===== config.mk =====
export PLATFORM = asap7
export DESIGN_NAME = mips_instr_issue
export DESIGN_NICKNAME = d
export VERILOG_FILES = /design/src/rtl/mips_instr_issue.sv
export SDC_FILE = /design/constraint.sdc
export NUM_CORES = 1
export LEC_CHECK = 0
export ABC_AREA = 1
export BUFFER_PORTS_ARGS = -buffer_cell BUFx2_ASAP7_75t_R
export CORE_MARGIN = 2
export CORE_UTILIZATION = 40
export CORNER = WC
export CTS_BUF_LIST = BUFx4_ASAP7_75t_R BUFx8_ASAP7_75t_R
export CTS_CLUSTER_DIAMETER = 40
export DETAILED_ROUTE_END_ITERATION = 12
export SLEW_MARGIN = 10
export SYNTH_ARGS = -nofsm -noshare
export SYNTH_HDL_FRONTEND = slang
export SYNTH_SLANG_ARGS = --single-unit

===== constraint.sdc =====
# times in ps, capacitances in fF
create_clock -name CLK -period 540 [get_ports CLK]
set_clock_uncertainty 15 [all_clocks]
set_input_delay 135 -clock CLK [delete_from_list [all_inputs] [get_ports CLK]]
set_output_delay 135 -clock CLK [all_outputs]
set_load 1 [all_outputs]

===== src/rtl/mips_instr_issue.sv =====
// Program sequencer feeding MIPS_CPU.Instruction from a small loadable instruction memory.
// Optional ALU result capture is enabled by defining ISSUE_RESULT_CAPTURE_EN.
module mips_instr_issue #(
  parameter int DEPTH       = 16,
  parameter int ADDR_W      = 4,
  parameter int HOLD_CYCLES = 2
) (
  input  logic              CLK,
  input  logic              RST_N,
  input  logic              load_en,
  input  logic [ADDR_W-1:0] load_addr,
  input  logic [31:0]       load_data,
  input  logic              start,
  input  logic [ADDR_W:0]   prog_len,
  input  logic              stall,
`ifdef ISSUE_RESULT_CAPTURE_EN
  input  logic [31:0]       ALU_Result,
  output logic [31:0]       result_last,
  output logic [ADDR_W:0]   result_count,
`endif
  output logic [31:0]       Instruction,
  output logic              instr_valid,
  output logic [ADDR_W-1:0] pc,
  output logic              busy,
  output logic              done
);

  localparam int HOLD_W = (HOLD_CYCLES > 1) ? $clog2(HOLD_CYCLES) : 1;
  localparam logic [HOLD_W-1:0] HOLD_LAST = HOLD_W'(HOLD_CYCLES - 1);
  localparam logic [ADDR_W:0]   DEPTH_L   = (ADDR_W + 1)'(DEPTH);

  typedef enum logic [1:0] {
    S_IDLE  = 2'd0,
    S_ISSUE = 2'd1,
    S_DONE  = 2'd2
  } state_t;

  state_t            state_reg;
  logic [ADDR_W-1:0] pc_reg;
  logic [HOLD_W-1:0] hold_reg;
  logic [ADDR_W:0]   len_reg;
  logic [31:0]       instr_reg;
  logic              valid_reg;
  logic              busy_reg;
  logic              done_reg;

  logic [31:0] mem [DEPTH];

  logic [ADDR_W:0]   len_clamped;
  logic [ADDR_W:0]   len_last;
  logic [ADDR_W-1:0] pc_inc;
  logic [ADDR_W-1:0] rd_addr;
  logic              start_ok;
  logic              hold_end;

  assign len_clamped = (prog_len > DEPTH_L) ? DEPTH_L : prog_len;
  assign len_last    = len_reg - 1'b1;
  assign pc_inc      = pc_reg + 1'b1;
  // Single read port: address 0 when launching, otherwise the next word.
  assign rd_addr     = (state_reg == S_ISSUE) ? pc_inc : '0;
  assign start_ok    = (state_reg == S_IDLE) && start && !load_en;
  assign hold_end    = (state_reg == S_ISSUE) && !stall && (hold_reg == HOLD_LAST);

  // Memory has no reset so a program survives RST_N; writes only land in IDLE.
  always_ff @(posedge CLK) begin
    if ((state_reg == S_IDLE) && load_en) begin
      mem[load_addr] <= load_data;
    end
  end

  always_ff @(posedge CLK or negedge RST_N) begin
    if (!RST_N) begin
      state_reg <= S_IDLE;
      pc_reg    <= '0;
      hold_reg  <= '0;
      len_reg   <= '0;
      instr_reg <= '0;
      valid_reg <= 1'b0;
      busy_reg  <= 1'b0;
      done_reg  <= 1'b0;
    end else begin
      done_reg <= 1'b0;
      case (state_reg)
        S_IDLE: begin
          if (start_ok) begin
            len_reg  <= len_clamped;
            pc_reg   <= '0;
            hold_reg <= '0;
            if (len_clamped == '0) begin
              state_reg <= S_DONE;
              done_reg  <= 1'b1;
            end else begin
              state_reg <= S_ISSUE;
              busy_reg  <= 1'b1;
              valid_reg <= 1'b1;
              instr_reg <= mem[rd_addr];
            end
          end
        end
        S_ISSUE: begin
          if (hold_end) begin
            if ({1'b0, pc_reg} == len_last) begin
              state_reg <= S_DONE;
              busy_reg  <= 1'b0;
              valid_reg <= 1'b0;
              instr_reg <= '0;
              done_reg  <= 1'b1;
            end else begin
              pc_reg    <= pc_inc;
              hold_reg  <= '0;
              instr_reg <= mem[rd_addr];
            end
          end else if (!stall) begin
            hold_reg <= hold_reg + 1'b1;
          end
        end
        S_DONE: begin
          state_reg <= S_IDLE;
        end
        default: begin
          state_reg <= S_IDLE;
        end
      endcase
    end
  end

`ifdef ISSUE_RESULT_CAPTURE_EN
  logic [31:0]     result_last_reg;
  logic [ADDR_W:0] result_count_reg;

  // Capture on the final settled cycle of each word.
  always_ff @(posedge CLK or negedge RST_N) begin
    if (!RST_N) begin
      result_last_reg  <= '0;
      result_count_reg <= '0;
    end else if (start_ok) begin
      result_last_reg  <= '0;
      result_count_reg <= '0;
    end else if (hold_end) begin
      result_last_reg  <= ALU_Result;
      result_count_reg <= result_count_reg + 1'b1;
    end
  end

  assign result_last  = result_last_reg;
  assign result_count = result_count_reg;
`endif

  assign Instruction = instr_reg;
  assign instr_valid = valid_reg;
  assign pc          = pc_reg;
  assign busy        = busy_reg;
  assign done        = done_reg;

endmodule


===== asap7_excerpts/config.mk =====
# Excerpt of asap7/config.mk
# The design's config.mk overrides what is set with ?=.
export DONT_USE_CELLS          = *x1p*_ASAP7* *xp*_ASAP7*
export DONT_USE_CELLS          += SDF* ICG*
export IO_PLACER_H             ?= M4
export IO_PLACER_V             ?= M5
export PLACE_DENSITY ?= 0.60
export MIN_ROUTING_LAYER       ?= M2
export MIN_CLK_ROUTING_LAYER   ?= M4
export MAX_ROUTING_LAYER       ?= M7

===== asap7_excerpts/tech.lef =====
# Excerpt of asap7/lef/asap7_tech_1x_201209.lef
LAYER M2
  TYPE ROUTING ;
  DIRECTION HORIZONTAL ;
  WIDTH 0.018 ;
  PITCH 0.045 0.036 ;
END M2
LAYER M3
  TYPE ROUTING ;
  DIRECTION VERTICAL ;
  PITCH 0.036 ;
  WIDTH 0.018 ;
END M3
LAYER M4
  TYPE ROUTING ;
  DIRECTION HORIZONTAL ;
  PITCH 0.048 ;
  WIDTH 0.024 ;
END M4
LAYER M5
  TYPE ROUTING ;
  DIRECTION VERTICAL ;
  PITCH 0.048 ;
  WIDTH 0.024 ;
END M5
LAYER M6
  TYPE ROUTING ;
  DIRECTION HORIZONTAL ;
  PITCH 0.064 ;
  WIDTH 0.032 ;
END M6
LAYER M7
  TYPE ROUTING ;
  DIRECTION VERTICAL ;
  PITCH 0.064 ;
  WIDTH 0.032 ;
  TYPE ROUTING ;
  DIRECTION VERTICAL ;
END M7
# Excerpt of asap7/lef/asap7sc7p5t_28_R_1x_220121a.lef
SITE asap7sc7p5t
  CLASS CORE ;
  SIZE 0.054 BY 0.270 ;
END asap7sc7p5t

===== asap7_excerpts/setRC.tcl =====
# Excerpt of asap7/setRC.tcl
# Resistance in kohm and capacitance in fF, per um of wire. Final timing uses extracted values instead.
set_layer_rc -layer M2 -resistance 4.62311E-02 -capacitance 1.84542E-01
set_layer_rc -layer M3 -resistance 3.63251E-02 -capacitance 1.53955E-01
set_layer_rc -layer M4 -resistance 2.03083E-02 -capacitance 1.89434E-01
set_layer_rc -layer M5 -resistance 1.93005E-02 -capacitance 1.71593E-01
set_layer_rc -layer M6 -resistance 1.18619E-02 -capacitance 1.76146E-01
set_layer_rc -layer M7 -resistance 1.25311E-02 -capacitance 1.47030E-01
set_wire_rc -signal -resistance 3.23151E-02 -capacitance 1.73323E-01
set_wire_rc -clock -resistance 5.13971E-02 -capacitance 1.44549E-01

===== asap7_excerpts/cells.lib =====
/* Parts of the Liberty data used for synthesis and timing (excerpt, values as in the source). It
   holds, for a selection of cell families, the type with the most instances after synthesis (run
   1). It also covers part of the worst setup path after synthesis (run 1). Delay tables are given
   for some arcs of that path, cut to the rows and columns near its slews and loads. Units and
   nominal conditions, the same in each file, are given once. Everything else is left out. */
/* asap7/lib/NLDM/asap7sc7p5t_AO_RVT_SS_nldm_211120.lib.gz */
library (asap7sc7p5t_AO_RVT_SS_nldm_211120) {
  delay_model : table_lookup;
  capacitive_load_unit (1,ff);
  leakage_power_unit : "1pW";
  time_unit : "1ps";
  voltage_unit : "1V";
  nom_temperature : 100;
  nom_voltage : 0.63;
  operating_conditions (PVT_0P63V_100C) {
    process : 1;
    temperature : 100;
    voltage : 0.63;
  }
  lu_table_template (delay_template_7x7_x1) {
    variable_1 : input_net_transition;
    variable_2 : total_output_net_capacitance;
  }
  cell (AO21x1_ASAP7_75t_R) {
    area : 0.08748;
    leakage_power () {
      value : 1595.57;
    }
    pin (Y) {
      direction : output;
      function : "(A1 * A2) + (B)";
    }
    pin (A1) {
      direction : input;
      capacitance : 0.514506;
    }
    pin (A2) {
      direction : input;
      capacitance : 0.528252;
    }
    pin (B) {
      direction : input;
      capacitance : 0.529141;
    }
  }
  cell (AOI21x1_ASAP7_75t_R) {
    area : 0.11664;
    pin (Y) {
      direction : output;
      function : "(!A1 * !B) + (!A2 * !B)";
      timing () {
        related_pin : "A2";
        timing_sense : negative_unate;
        timing_type : combinational;
        cell_rise (delay_template_7x7_x1) {
          index_1 ("20, 40");
          index_2 ("0.72, 1.44, 2.88");
          values ( \
            "18.8221, 23.4439, 32.6812", \
            "22.8421, 28.1972, 37.7186" \
          );
        }
      }
    }
    pin (A1) {
      direction : input;
      capacitance : 1.02945;
    }
    pin (A2) {
      direction : input;
      capacitance : 0.885352;
    }
    pin (B) {
      direction : input;
      capacitance : 1.06635;
    }
  }
}
/* asap7/lib/NLDM/asap7sc7p5t_INVBUF_RVT_SS_nldm_220122.lib.gz */
library (asap7sc7p5t_INVBUF_RVT_SS_nldm_211120) {
  lu_table_template (delay_template_7x7_x1) {
    variable_1 : input_net_transition;
    variable_2 : total_output_net_capacitance;
  }
  cell (BUFx3_ASAP7_75t_R) {
    area : 0.08748;
    pin (Y) {
      direction : output;
      function : "A";
      timing () {
        related_pin : "A";
        timing_sense : positive_unate;
        timing_type : combinational;
        cell_fall (delay_template_7x7_x1) {
          index_1 ("10, 20, 40, 80, 160");
          index_2 ("1.44, 2.88, 5.76");
          values ( \
            "26.432, 29.8185, 35.4588", \
            "30.0864, 33.4763, 39.1304", \
            "37.0392, 40.4033, 46.0787", \
            "47.6339, 51.3206, 57.2445", \
            "61.529, 65.5229, 72.0153" \
          );
        }
      }
    }
    pin (A) {
      direction : input;
      capacitance : 0.587707;
    }
  }
  cell (INVx2_ASAP7_75t_R) {
    area : 0.05832;
    pin (Y) {
      direction : output;
      function : "!A";
      timing () {
        related_pin : "A";
        timing_sense : negative_unate;
        timing_type : combinational;
        cell_rise (delay_template_7x7_x1) {
          index_1 ("40, 80");
          index_2 ("1.44, 2.88");
          values ( \
            "19.1038, 26.0429", \
            "25.2373, 34.8508" \
          );
        }
      }
    }
    pin (A) {
      direction : input;
      capacitance : 1.10936;
    }
  }
}
/* asap7/lib/NLDM/asap7sc7p5t_SEQ_RVT_SS_nldm_220123.lib */
library (asap7sc7p5t_SEQ_RVT_SS_nldm_220123) {
  lu_table_template (delay_template_7x7) {
    variable_1 : input_net_transition;
    variable_2 : total_output_net_capacitance;
  }
  cell (DFFASRHQNx1_ASAP7_75t_R) {
    area : 0.37908;
    pin (QN) {
      direction : output;
      function : "IQN";
      timing () {
        related_pin : "CLK";
        timing_sense : non_unate;
        timing_type : rising_edge;
        cell_fall (delay_template_7x7) {
          index_1 ("5, 10");
          index_2 ("1.44, 2.88, 5.76");
          values ( \
            "89.6984, 103.894, 124.444", \
            "91.5516, 105.75, 126.286" \
          );
        }
      }
    }
    pin (CLK) {
      direction : input;
      capacitance : 0.433982;
    }
    pin (D) {
      direction : input;
      capacitance : 0.527811;
    }
    pin (RESETN) {
      direction : input;
      capacitance : 0.704025;
    }
    pin (SETN) {
      direction : input;
      capacitance : 1.02641;
    }
    ff (IQN,IQNN) {
      clear : "!SETN";
      clocked_on : "CLK";
      next_state : "!D";
      preset : "!RESETN";
    }
  }
  cell (DFFHQNx1_ASAP7_75t_R) {
    area : 0.2916;
    leakage_power () {
      value : 3148.24;
    }
    pin (QN) {
      direction : output;
      function : "IQN";
    }
    pin (CLK) {
      direction : input;
      capacitance : 0.446638;
    }
    pin (D) {
      direction : input;
      capacitance : 0.524726;
    }
    ff (IQN,IQNN) {
      clocked_on : "CLK";
      next_state : "!D";
    }
  }
}
/* asap7/lib/NLDM/asap7sc7p5t_SIMPLE_RVT_SS_nldm_211120.lib.gz */
library (asap7sc7p5t_SIMPLE_RVT_SS_nldm_211120) {
  lu_table_template (delay_template_7x7_x1) {
    variable_1 : input_net_transition;
    variable_2 : total_output_net_capacitance;
  }
  cell (AND3x1_ASAP7_75t_R) {
    area : 0.08748;
    leakage_power () {
      value : 1507.8;
    }
    pin (Y) {
      direction : output;
      function : "(A * B * C)";
      timing () {
        related_pin : "A";
        timing_sense : positive_unate;
        timing_type : combinational;
        cell_fall (delay_template_7x7_x1) {
          index_1 ("20, 40");
          index_2 ("0.72, 1.44");
          values ( \
            "25.5733, 29.5653", \
            "31.5268, 35.6471" \
          );
        }
      }
    }
    pin (A) {
      direction : input;
      capacitance : 0.548668;
    }
    pin (B) {
      direction : input;
      capacitance : 0.511133;
    }
    pin (C) {
      direction : input;
      capacitance : 0.510343;
    }
  }
  cell (NOR2x1_ASAP7_75t_R) {
    area : 0.08748;
    leakage_power () {
      value : 1352.53;
    }
    pin (Y) {
      direction : output;
      function : "(!A * !B)";
    }
    pin (A) {
      direction : input;
      capacitance : 0.940205;
    }
    pin (B) {
      direction : input;
      capacitance : 0.955654;
    }
  }
  cell (NOR2x2_ASAP7_75t_R) {
    area : 0.1458;
    pin (Y) {
      direction : output;
      function : "(!A * !B)";
      timing () {
        related_pin : "B";
        timing_sense : negative_unate;
        timing_type : combinational;
        cell_fall (delay_template_7x7_x1) {
          index_1 ("10, 20, 40, 80");
          index_2 ("5.76, 11.52");
          values ( \
            "22.9417, 36.9486", \
            "26.5561, 40.7421", \
            "34.0992, 48.1849", \
            "46.5631, 63.4651" \
          );
        }
      }
    }
    pin (A) {
      direction : input;
      capacitance : 1.81013;
    }
    pin (B) {
      direction : input;
      capacitance : 1.92722;
    }
  }
}

## Use of the excerpt's cells after synthesis (run 1)

Cells by type:

| cell type | count | area (um^2) |
|---|---|---|
| NOR2x1 | 560 | 48.989 |
| AO21x1 | 519 | 45.402 |
| DFFHQNx1 | 512 | 149.299 |
| AND3x1 | 280 | 24.494 |
| BUFx3 | 106 | 9.273 |
| AOI21x1 | 68 | 7.932 |
| DFFASRHQNx1 | 46 | 17.438 |
| INVx2 | 7 | 0.408 |
| NOR2x2 | 5 | 0.729 |
| types not in the excerpt (25) | 764 | 88.792 |
| total | 2867 | 392.756 |

## Worst setup path after synthesis (run 1), arc by arc

Ideal clock, no wire load.

| start of the path | value |
|---|---|
| kind | reg-to-reg |
| launch clock arrival | 0.0 ps |

Arc by arc:

| cell type | timing arc | edges | input slew (ps) | fanout | output load (fF) | cell delay (ps) |
|---|---|---|---|---|---|---|
| DFFASRHQNx1 | CLK to QN | rise to fall | 0.0 | 5 | 4.72 | 115.1 |
| INVx2 | A to Y | fall to rise | 77.3 | 1 | 1.93 | 28.0 |
| NOR2x2 | B to Y | rise to fall | 34.2 | 5 | 5.83 | 32.1 |
| BUFx3 | A to Y | fall to fall | 52.9 | 10 | 5.68 | 49.5 |
| BUFx6f | A to Y | fall to fall | 27.2 | 10 | 5.88 | 34.8 |
| BUFx3 | A to Y | fall to fall | 17.4 | 10 | 5.49 | 37.7 |
| AND3x1 | A to Y | fall to fall | 25.6 | 1 | 0.90 | 28.2 |
| AOI211x1 | C to Y | fall to rise | 14.9 | 1 | 0.87 | 22.3 |
| OAI21x1 | A2 to Y | rise to fall | 39.0 | 1 | 0.88 | 19.5 |
| AOI21x1 | A2 to Y | fall to rise | 27.6 | 1 | 0.91 | 21.7 |
| NOR2x1 | A to Y | rise to fall | 36.0 | 1 | 0.87 | 23.4 |
| OAI21x1 | A2 to Y | fall to rise | 22.2 | 1 | 0.53 | 18.1 |

| at the end point | value |
|---|---|
| arrival time | 430.4 ps |
| required time | 486.9 ps |
| path slack | 56.5 ps |

==> results of run 1 <==
[kinds of logic (layout without fill, tap and decap cells)]
logic type / count (synthesis) / after routing
other: 1 / 46
xor gates and xnor gates: 1 / 1
DFF: 558 / 558
buffers and inverters: 348 / 441
AOI/OAI and AO/OA: 979 / 979
and+or+nand+nor: 980 / 980
[worst max-delay path: cells and delay by family, from the launching register on]
kind / cells / cell delay, ps
and+or+nand+nor: 4 / 233
buffers and inverters: 2 / 127
DFF: 1 / 109
AOI/OAI and AO/OA: 1 / 37
[metal layers]
layer | GRT usage | wire length, um | up-vias
M2 | 0.210 | 3790 | 14857
M7 | 0 | 0 | -
M6 | 0 | 0 | 0
M3 | 0.185 | 4610 | 1201
M5 | 0.0169 | 199 | 2
M1 | - | - | 9912
M4 | 0.0215 | 805 | 166
[report_power, final]
group	leakage [nW]	internal [mW]	switching, mW	total (mW)
Sequential	1810	1.91	0.360	2.27
Clock	352	0.521	0.346	0.867
Combinational	2340	1.36	1.65	3.01
Total	4500	3.79	2.35	6.14
[repair_timing]
item                       4_1_cts  5_1_grt
setup endpoints to repair        0       40
hold endpoints to repair         0        0
setup buffers                    0        4
resized for setup                0        7
[worst paths after layout]
kind | from | endpoint | slack, ps | depth (start not counted)
max reg2reg | state_reg[0] | mem[14][24] | -0.6 | 7
min in group CLK | prog_len[1] | len_reg[1] | 27 | 2
min | RST_N | Instruction[0] | 7 | 1
max in group asynchronous | RST_N | pc[0] | 351 | 2
max | state_reg[0] | mem[14][24] | -0.6 | 7
min reg2reg | busy | busy | 85 | 3
[layout make-up]
cell class | instances | area (um2)
clock buffer | 125 | 19.0
clock inverter | 4 | 0.292
fill | 4658 | 549
inverter | 62 | 2.95
multi-input combinational | 1960 | 199
sequential | 558 | 167
tap | 288 | 8.40
tie | 46 | 2.01
timing repair buffer | 250 | 23.8
[cell usage in the layout, fill, tap and decap left out, types with 2 or more instances in the layout]
master       count
AOI21x1         68
NOR2x2           5
AOI211x1       217
AO21x1         518
NAND2x2          5
INVx4            2
INVx3            3
BUFx4           40
BUFx3           33
TIEHIx1         46
BUFx10           2
NOR2x1         560
AND2x2           4
BUFx6f          52
BUFx5           21
BUFx8           86
AND3x1         280
DFFHQNx1       512
INVx2            7
DFFASRHQNx1     46
OAI21x1        168
BUFx2          140
AO22x1           5
NAND2x1        120
INVx1           53
==> results.md, run 1 <==
- Max Freq: 1.85 GHz
- CTS sink cnt: 558
- ANT cells: 0
- CP most frequent cell: AND3x1
- Number of global-route vias before repair: 23,923
- Avg Vias per Cell: 7.94
- Top-area cell type share of the netlist area: 0.380
- Starting Density: 0.405
- Clk root buf: BUFx8
- Post-route setup TNS: -1.16 ps
- Total power: 6.14 mW
- Share of cells above drive strength 1: 0.136
- Top cells by area, synth: DFFHQNx1 (38%), NOR2x1 (12%), AO21x1 (12%)
- Normalized max-slew margin: 0.258
- Crit path arrival time: 646 ps
- Post-route antenna net violation count: 0
- Sequential-to-total area share from yosys stat: 0.425
- Core Area: 971 um2
- Max-cap violations: 0
- Worst setup SP type: flop
- Post-route design area: 422 um2
- Worst slack, placed: 2.65 ps
- DR DRC count: 0
- Final Max Slew Viols: 0
- Peak VDD IR: 5.23 mV
- Worst skew pair latency: 130 ps
- Run status: finished with violations
- Yosys Warn Count: 1
- Drt first-iter violations: 559
- FFs w/ async S/R, synth: 0.0824
- Global Route Usage Sum: 0.0894
- Clock transition at path regs: 22 ps
- Final period util: 1.00
- Slew @ Worst Pin: 237 ps
- Net count, final: 2,996
- RSZ-0062 raised after global routing: true
- Compound-Gate Fraction of Synth Area: 0.285
- Netlist Area Pre-Place: 393 um2
- Full die area: 1250 um2
- CP max stage delay: 109 ps
- Buffers on Ports: 84
- Worst hold slack: 7.32 ps
- CTS tree: done
- CTS max path bufs: 3
- Chip Width: 35.3 um
- I/O Pins: 85
- CTS buffer count: 72
- Cell leakage power: 4500 nW
- Top-count cell post-synth: NOR2x1
- Cells after synthesis: 2,867
- WL final: 9400 um
- Row Count: 115
- Routed vias: 26,138
- Critical Path Slowest Stage Cell: DFFASRHQNx1
- Synth top cells by count: NOR2x1 (560), AO21x1 (519), DFFHQNx1 (512), AND3x1 (280), AOI211x1 (217)
- XOR/XNOR Fraction of Synth Area: 0.000408
- CTS Hold Bufs: 0
- Crit path cell chain: BUFx2, AND3x1, AND3x1, AND3x1, BUFx3, NOR2x1, AO21x1
- Fin util: 0.435
- DP Wirelength: 5950 um
- Power Density: 14,600 nW/um2
- Seq cells post-synth: 558
- Post-synthesis adder-cell area fraction: 0
- DR pass1 iterations: 5
- Placed Cells incl. Taps: 3,160
- First-pass GRT wire length: 14,100 um
- Tmin final: 541 ps
- Post-synth top area cell: DFFHQNx1
- Max reg flops: 512
- Largest family of logic cells by synthesized area: compound AO/OA/AOI/OAI gates
- Grt ovf: 0
- Simple-gate portion of the synthesized area: 0.221
- Main flop type after synthesis: DFFHQNx1
- Area after DPL: 402 um2
- Hold/Removal Path Class: in -> async
- Htree depth: 3
- Distinct cells, synth: 34
- CP Max Fanout: 18
- Die Ht: 35.3 um
- Slack of the critical path: -0.557 ps
- Critical Path Sink Type: flop
- Final hold vios: 0
- Final std cells w/o fill: 3,293
- Syn_area_per_cell: 0.137 um2
- Pin count of the biggest net entering global routing: 59
- Gpl congestion: 0.562
- P&R area growth vs syn: 7.45%
- Failing checks: negative setup slack
- Setup violators final: 3
- CP required: 645 ps
- Kind of critical path: reg -> reg
- DR WL/cell: 2.85 um
No activity file was read; power rests on OpenSTA's default activity.
==> run 2, diff against run 1 <==
CTS_BUF_LIST = BUFx8_ASAP7_75t_R   (was BUFx4_ASAP7_75t_R BUFx8_ASAP7_75t_R)
RECOVER_POWER = 100   (was not set)
SETUP_SLACK_MARGIN = 15.0   (was not set)
==> results.md, run 2 (synthesis results as in run 1) <==
- CP most frequent cell: AND3x1 (unchanged)
- Crit path arrival time: 632 ps (was 646 ps)
- Full die area: 1250 um2 (unchanged)
- Switching power: 2.36 mW (was 2.35 mW)
- CP required: 647 ps (was 645 ps)
- Critical path's top delay family: simple AND/OR/NAND/NOR gates (unchanged)
- Avg Vias per Cell: 7.91 (was 7.94)
- Commonest cells after routing, fill and taps aside: NOR2x1 (562), AO21x1 (518), DFFHQNx1 (512) (was NOR2x1 (560), AO21x1 (518), DFFHQNx1 (512))
- Buffers on Ports: 84 (unchanged)
- CTS tree: done (unchanged)
- Commonest non-fill, non-tap cell in the layout: NOR2x1 (unchanged)
- Gpl congestion: 0.562 (unchanged)
- RSZ-0062 raised after global routing: true (unchanged)
- Clock transition at path regs: 20 ps (was 22 ps)
- Max reg flops: 512 (unchanged)
- Sw Ratio: 0.387 (was 0.383)
- DR DRC count: 0 (unchanged)
- WP buf/inv: 2 (unchanged)
- Chip Width: 35.3 um (unchanged)
- CP max stage delay: 109 ps (about the same)
- Critical Path Sink Type: flop (unchanged)
- Starting Density: 0.405 (unchanged)
- Drt first-iter violations: 486 (was 559)
- Final period util: 0.973 (was 1.00)
- Post-route setup TNS: 0 ps (was -1.16 ps)
- CTS sink cnt: 558 (unchanged)
- Placed Cells incl. Taps: 3,160 (unchanged)
- Hold/Removal Path Class: in -> reg (was in -> async)
- Final Max Slew Viols: 0 (unchanged)
- Pin count of the biggest net entering global routing: 59 (unchanged)
- Row Count: 115 (unchanged)
- Crit path cell chain: BUFx2, AND3x1, AND3x1, AND3x1, BUFx3, NOR2x1, AO21x1 (unchanged)
- Net count, final: 2,998 (was 2,996)
- Grt ovf: 0 (unchanged)
- DR WL/cell: 2.86 um (was 2.85 um)
- WL final: 9410 um (was 9400 um)
- Global Route Usage Sum: 0.0894 (about the same)
- Int Power: 3.73 mW (was 3.79 mW)
- CTS max path bufs: 3 (unchanged)
- Normalized max-slew margin: 0.228 (was 0.258)
- Peak VDD IR: 5.25 mV (was 5.23 mV)
- Kind of critical path: reg -> reg (unchanged)
- Die Ht: 35.3 um (unchanged)
- DR pass1 iterations: 4 (was 5)
- Sequential share of power: 0.373 (was 0.370)
- Run status: finished, final reports clean (was finished with violations)
- Post-route antenna net violation count: 0 (unchanged)
- Worst setup SP type: flop (unchanged)
- Share of cells above drive strength 1: 0.124 (was 0.136)
- Worst hold slack: 26.5 ps (was 7.32 ps)
- Setup violators final: 0 (was 3)
- DP Wirelength: 5950 um (unchanged)
- Final hold vios: 0 (unchanged)
- Power Density: 14,500 nW/um2 (was 14,600 nW/um2)
- Clock network power share: 0.128 (was 0.141)
- Routed vias: 26,065 (was 26,138)
- Max Freq: 1.90 GHz (was 1.85 GHz)
- Max-cap violations: 0 (unchanged)
- Worst skew pair latency: 131 ps (was 130 ps)
- I/O Pins: 85 (unchanged)
- ANT cells: 0 (unchanged)
- CTS buffer count: 72 (unchanged)
- Tmin final: 525 ps (was 541 ps)
- Htree depth: 3 (unchanged)
- Final std cells w/o fill: 3,295 (was 3,293)
- First-pass GRT wire length: 14,100 um (about the same)
- CTS Hold Bufs: 0 (unchanged)
- Cell leakage power: 4500 nW (about the same)
- Fillers: 4,659 (was 4,658)
- Number of global-route vias before repair: 23,914 (was 23,923)
- CP Max Fanout: 14 (was 18)
- Core Area: 971 um2 (unchanged)
- Combinational share of power: 0.499 (was 0.489)
- Slew @ Worst Pin: 247 ps (was 237 ps)
- P&R area growth vs syn: 7.28% (was 7.45%)
- Clk root buf: BUFx8 (unchanged)
- Critical Path Slowest Stage Cell: DFFASRHQNx1 (unchanged)
==> run 2: cell types whose count changed in the layout (fill, tap and decap cells not counted), sizes merged <==
cell	change
INV	+39
BUF	-37
==> run 2: power groups by stage <==
stage	clock, mW	combinational, mW	sequential [mW]
detailed placement	0	3.00	2.31
global placement	0	2.98	2.30
finish	0.780	3.04	2.27
floorplan	0	2.58	2.26
global route	0.822	3.21	2.30
CTS	0.786	3.02	2.27
==> run 2: per-layer routing <==
layer	GRT usage	up-vias	share of wire	wire, um
M7	0	-	0	0
M3	0.185	1201	0.49	4600
M5	0.0168	2	0.021	197
M4	0.0207	166	0.085	803
M2	0.211	14780	0.40	3810
M1	-	9916	-	-
M6	0	0	0	0
==> run 2: path summary, 6_finish.rpt <==
check	from	end	slack, ps	depth (start not counted)
min in group asynchronous	RST_N	Instruction[0]	30	1
worst max register to register	state_reg[0]	mem[15][20]	15	7
worst min-delay path	prog_len[1]	len_reg[1]	26	2
max in group asynchronous	RST_N	pc[2]	274	2
worst max-delay path	state_reg[0]	mem[15][20]	15	7
worst min register to register	busy	busy	85	3
==> run 2: what timing repair did <==
| item | 4_1_cts | 5_1_grt |
|---|---|---|
| pin swaps | 1 | 6 |
| gates resized for setup | 5 | 50 |
| setup buffers | 1 | 4 |
| endpoints found under the setup margin | 33 | 166 |
| cloned | 0 | 1 |
==> run 2: layout make-up <==
class	count	area (um2)	share of cell area
inverter	62	2.92	0.00692
timing repair buffer	252	25.3	0.0601
sequential	558	167	0.396
tap	288	8.40	0.0199
multi-input combinational	1960	199	0.472
tie	46	2.01	0.00478
clock buffer	86	15.0	0.0357
clock inverter	43	2.00	0.00474
==> run 2: stage by stage <==
step	cell area, um2	util	total power [mW]	worst slack (ps)
6_report	421	0.434	6.09	14.7
3_3_place_gp	402	0.414	5.28	3.29
5_1_grt	421	0.434	6.33	2.01
2_1_floorplan	395	-	4.85	56.5
4_1_cts	420	0.432	6.07	8.06
3_5_place_dp	402	0.414	5.30	2.65
==> run 3, diff against run 2 <==
BUFFER_PORTS_ARGS = -buffer_cell BUFx3_ASAP7_75t_R   (was -buffer_cell BUFx2_ASAP7_75t_R)
clock period = 625 ps   (was 540 ps; I/O delays follow)
==> results.md, run 3 (synthesis results as in run 1) <==
- Post-CTS Resized: 0 (was 5)
- Slew @ Worst Pin: 316 ps (was 247 ps)
- Row Count: 115 (unchanged)
- Kind of critical path: reg -> reg (unchanged)
- DR pass1 iterations: 4 (unchanged)
- Chip Width: 35.3 um (unchanged)
- Commonest cells after routing, fill and taps aside: NOR2x1 (560), AO21x1 (518), DFFHQNx1 (512) (was NOR2x1 (562), AO21x1 (518), DFFHQNx1 (512))
- First-pass GRT wire length: 14,100 um (about the same)
- WL final: 9470 um (was 9410 um)
- Clk root buf: BUFx8 (unchanged)
- Post-route setup TNS: 0 ps (unchanged)
- Max-cap violations: 0 (unchanged)
- Die Ht: 35.3 um (unchanged)
- Final period util: 0.941 (was 0.973)
- Final hold vios: 0 (unchanged)
- Post-route antenna net violation count: 0 (unchanged)
- Routed vias: 26,127 (was 26,065)
- Full die area: 1250 um2 (unchanged)
- Run status: finished, final reports clean (unchanged)
- DP Wirelength: 5810 um (was 5950 um)
- Tmin final: 588 ps (was 525 ps)
- Commonest non-fill, non-tap cell in the layout: NOR2x1 (unchanged)
- Number of global-route vias before repair: 23,682 (was 23,914)
- Setup violators final: 0 (unchanged)
- Critical Path Sink Type: flop (unchanged)
- CTS sink cnt: 558 (unchanged)
- Worst setup SP type: flop (unchanged)
- DR WL/cell: 2.91 um (was 2.86 um)
- Total power: 5.20 mW (was 6.09 mW)
- CTS tree: done (unchanged)
- Pin count of the biggest net entering global routing: 72 (was 59)
- Share of cells above drive strength 1: 0.110 (was 0.124)
- P&R area growth vs syn: 5.65% (was 7.28%)
- RSZ-0062 raised after global routing: false (was true)
- Gpl congestion: 0.549 (was 0.562)
- Net count, final: 2,955 (was 2,998)
- Cell leakage power: 4290 nW (was 4500 nW)
- Grt ovf: 0 (unchanged)
- I/O Pins: 85 (unchanged)
- Crit path arrival time: 693 ps (was 632 ps)
- Max Freq: 1.70 GHz (was 1.90 GHz)
- CP required: 730 ps (was 647 ps)
- Starting Density: 0.405 (unchanged)
- Postcts setup bufs: 0 (was 1)
- CTS Hold Bufs: 0 (unchanged)
- ANT cells: 0 (unchanged)
- Final Max Slew Viols: 0 (unchanged)
- CTS max path bufs: 3 (unchanged)
- Worst hold slack: 41.0 ps (was 26.5 ps)
- DR DRC count: 0 (unchanged)
- Buffers on Ports: 84 (unchanged)
- Avg Vias per Cell: 8.03 (was 7.91)
- CTS buffer count: 72 (unchanged)
- Max reg flops: 512 (unchanged)
- Htree depth: 3 (unchanged)
- Power Density: 12,500 nW/um2 (was 14,500 nW/um2)
- Global Route Usage Sum: 0.0897 (was 0.0894)
- Normalized max-slew margin: 0.0139 (was 0.228)
- Worst skew pair latency: 129 ps (was 131 ps)
- Peak VDD IR: 3.99 mV (was 5.25 mV)
- Clock transition at path regs: 21 ps (was 20 ps)
- CP Max Fanout: 36 (was 14)
- Core Area: 971 um2 (unchanged)
- Drt first-iter violations: 524 (was 486)
- Hold/Removal Path Class: in -> reg (unchanged)
run 3: path summary, 6_finish.rpt:
check	startpoint	end	slack, ps	cells after the start
min in group asynchronous	RST_N	len_reg[1]	75	1
hold reg to reg	busy	busy	84	3
hold / removal	prog_len[2]	len_reg[2]	41	2
setup reg to reg	state_reg[0]	mem[15][15]	37	6
setup / recovery	state_reg[0]	mem[15][15]	37	6
max in group asynchronous	RST_N	Instruction[23]	330	2
run 3: area by class of cell:
cell class                      count  area, um2
Inverter                           62       2.87
Tie cell                           46       2.01
Clock inverter                     42       2.00
Tap cell                          288       8.40
Timing Repair Buffer              209       18.9
Sequential cell                   558        167
Fill cell                        4647        556
Multi-Input combinational cell   1960        199
Clock buffer                       87       15.2
run 3: worst max-delay path: stages (launching register included):
cell and delay (ps):
DFFASRHQNx1 122, AND3x1 72, AND3x1 63, AND3x1 49, BUFx2 147, NOR2x1 52, AO21x1 42
run 3: stage by stage:
stage / utilization / std cells / setup WS (ps) / area (um2)
after floorplan: - / 2912 / 141 / 395
after global placement: 0.411 / 3123 / 67.2 / 399
after detailed placement: 0.411 / 3123 / 63.1 / 399
after CTS: 0.429 / 3252 / 63.7 / 417
after global routing: 0.427 / 3252 / 22.9 / 415
final: 0.427 / 3252 / 36.6 / 415
run 3: power breakdown:
part | leakage, nW | internal, mW | switching [mW]
clock network | 306 | 0.378 | 0.299
logic | 2180 | 1.14 | 1.42
registers | 1810 | 1.65 | 0.310
run 3: routing by layer:
layer / vias to the layer above / wire length [um] / global-route usage
M4: 205 / 898 / 0.0212
M7: - / 0 / 0
M3: 1480 / 4570 / 0.182
M6: 0 / 0 / 0
M2: 14612 / 3740 / 0.212
M5: 0 / 257 / 0.0208
M1: 9830 / - / -
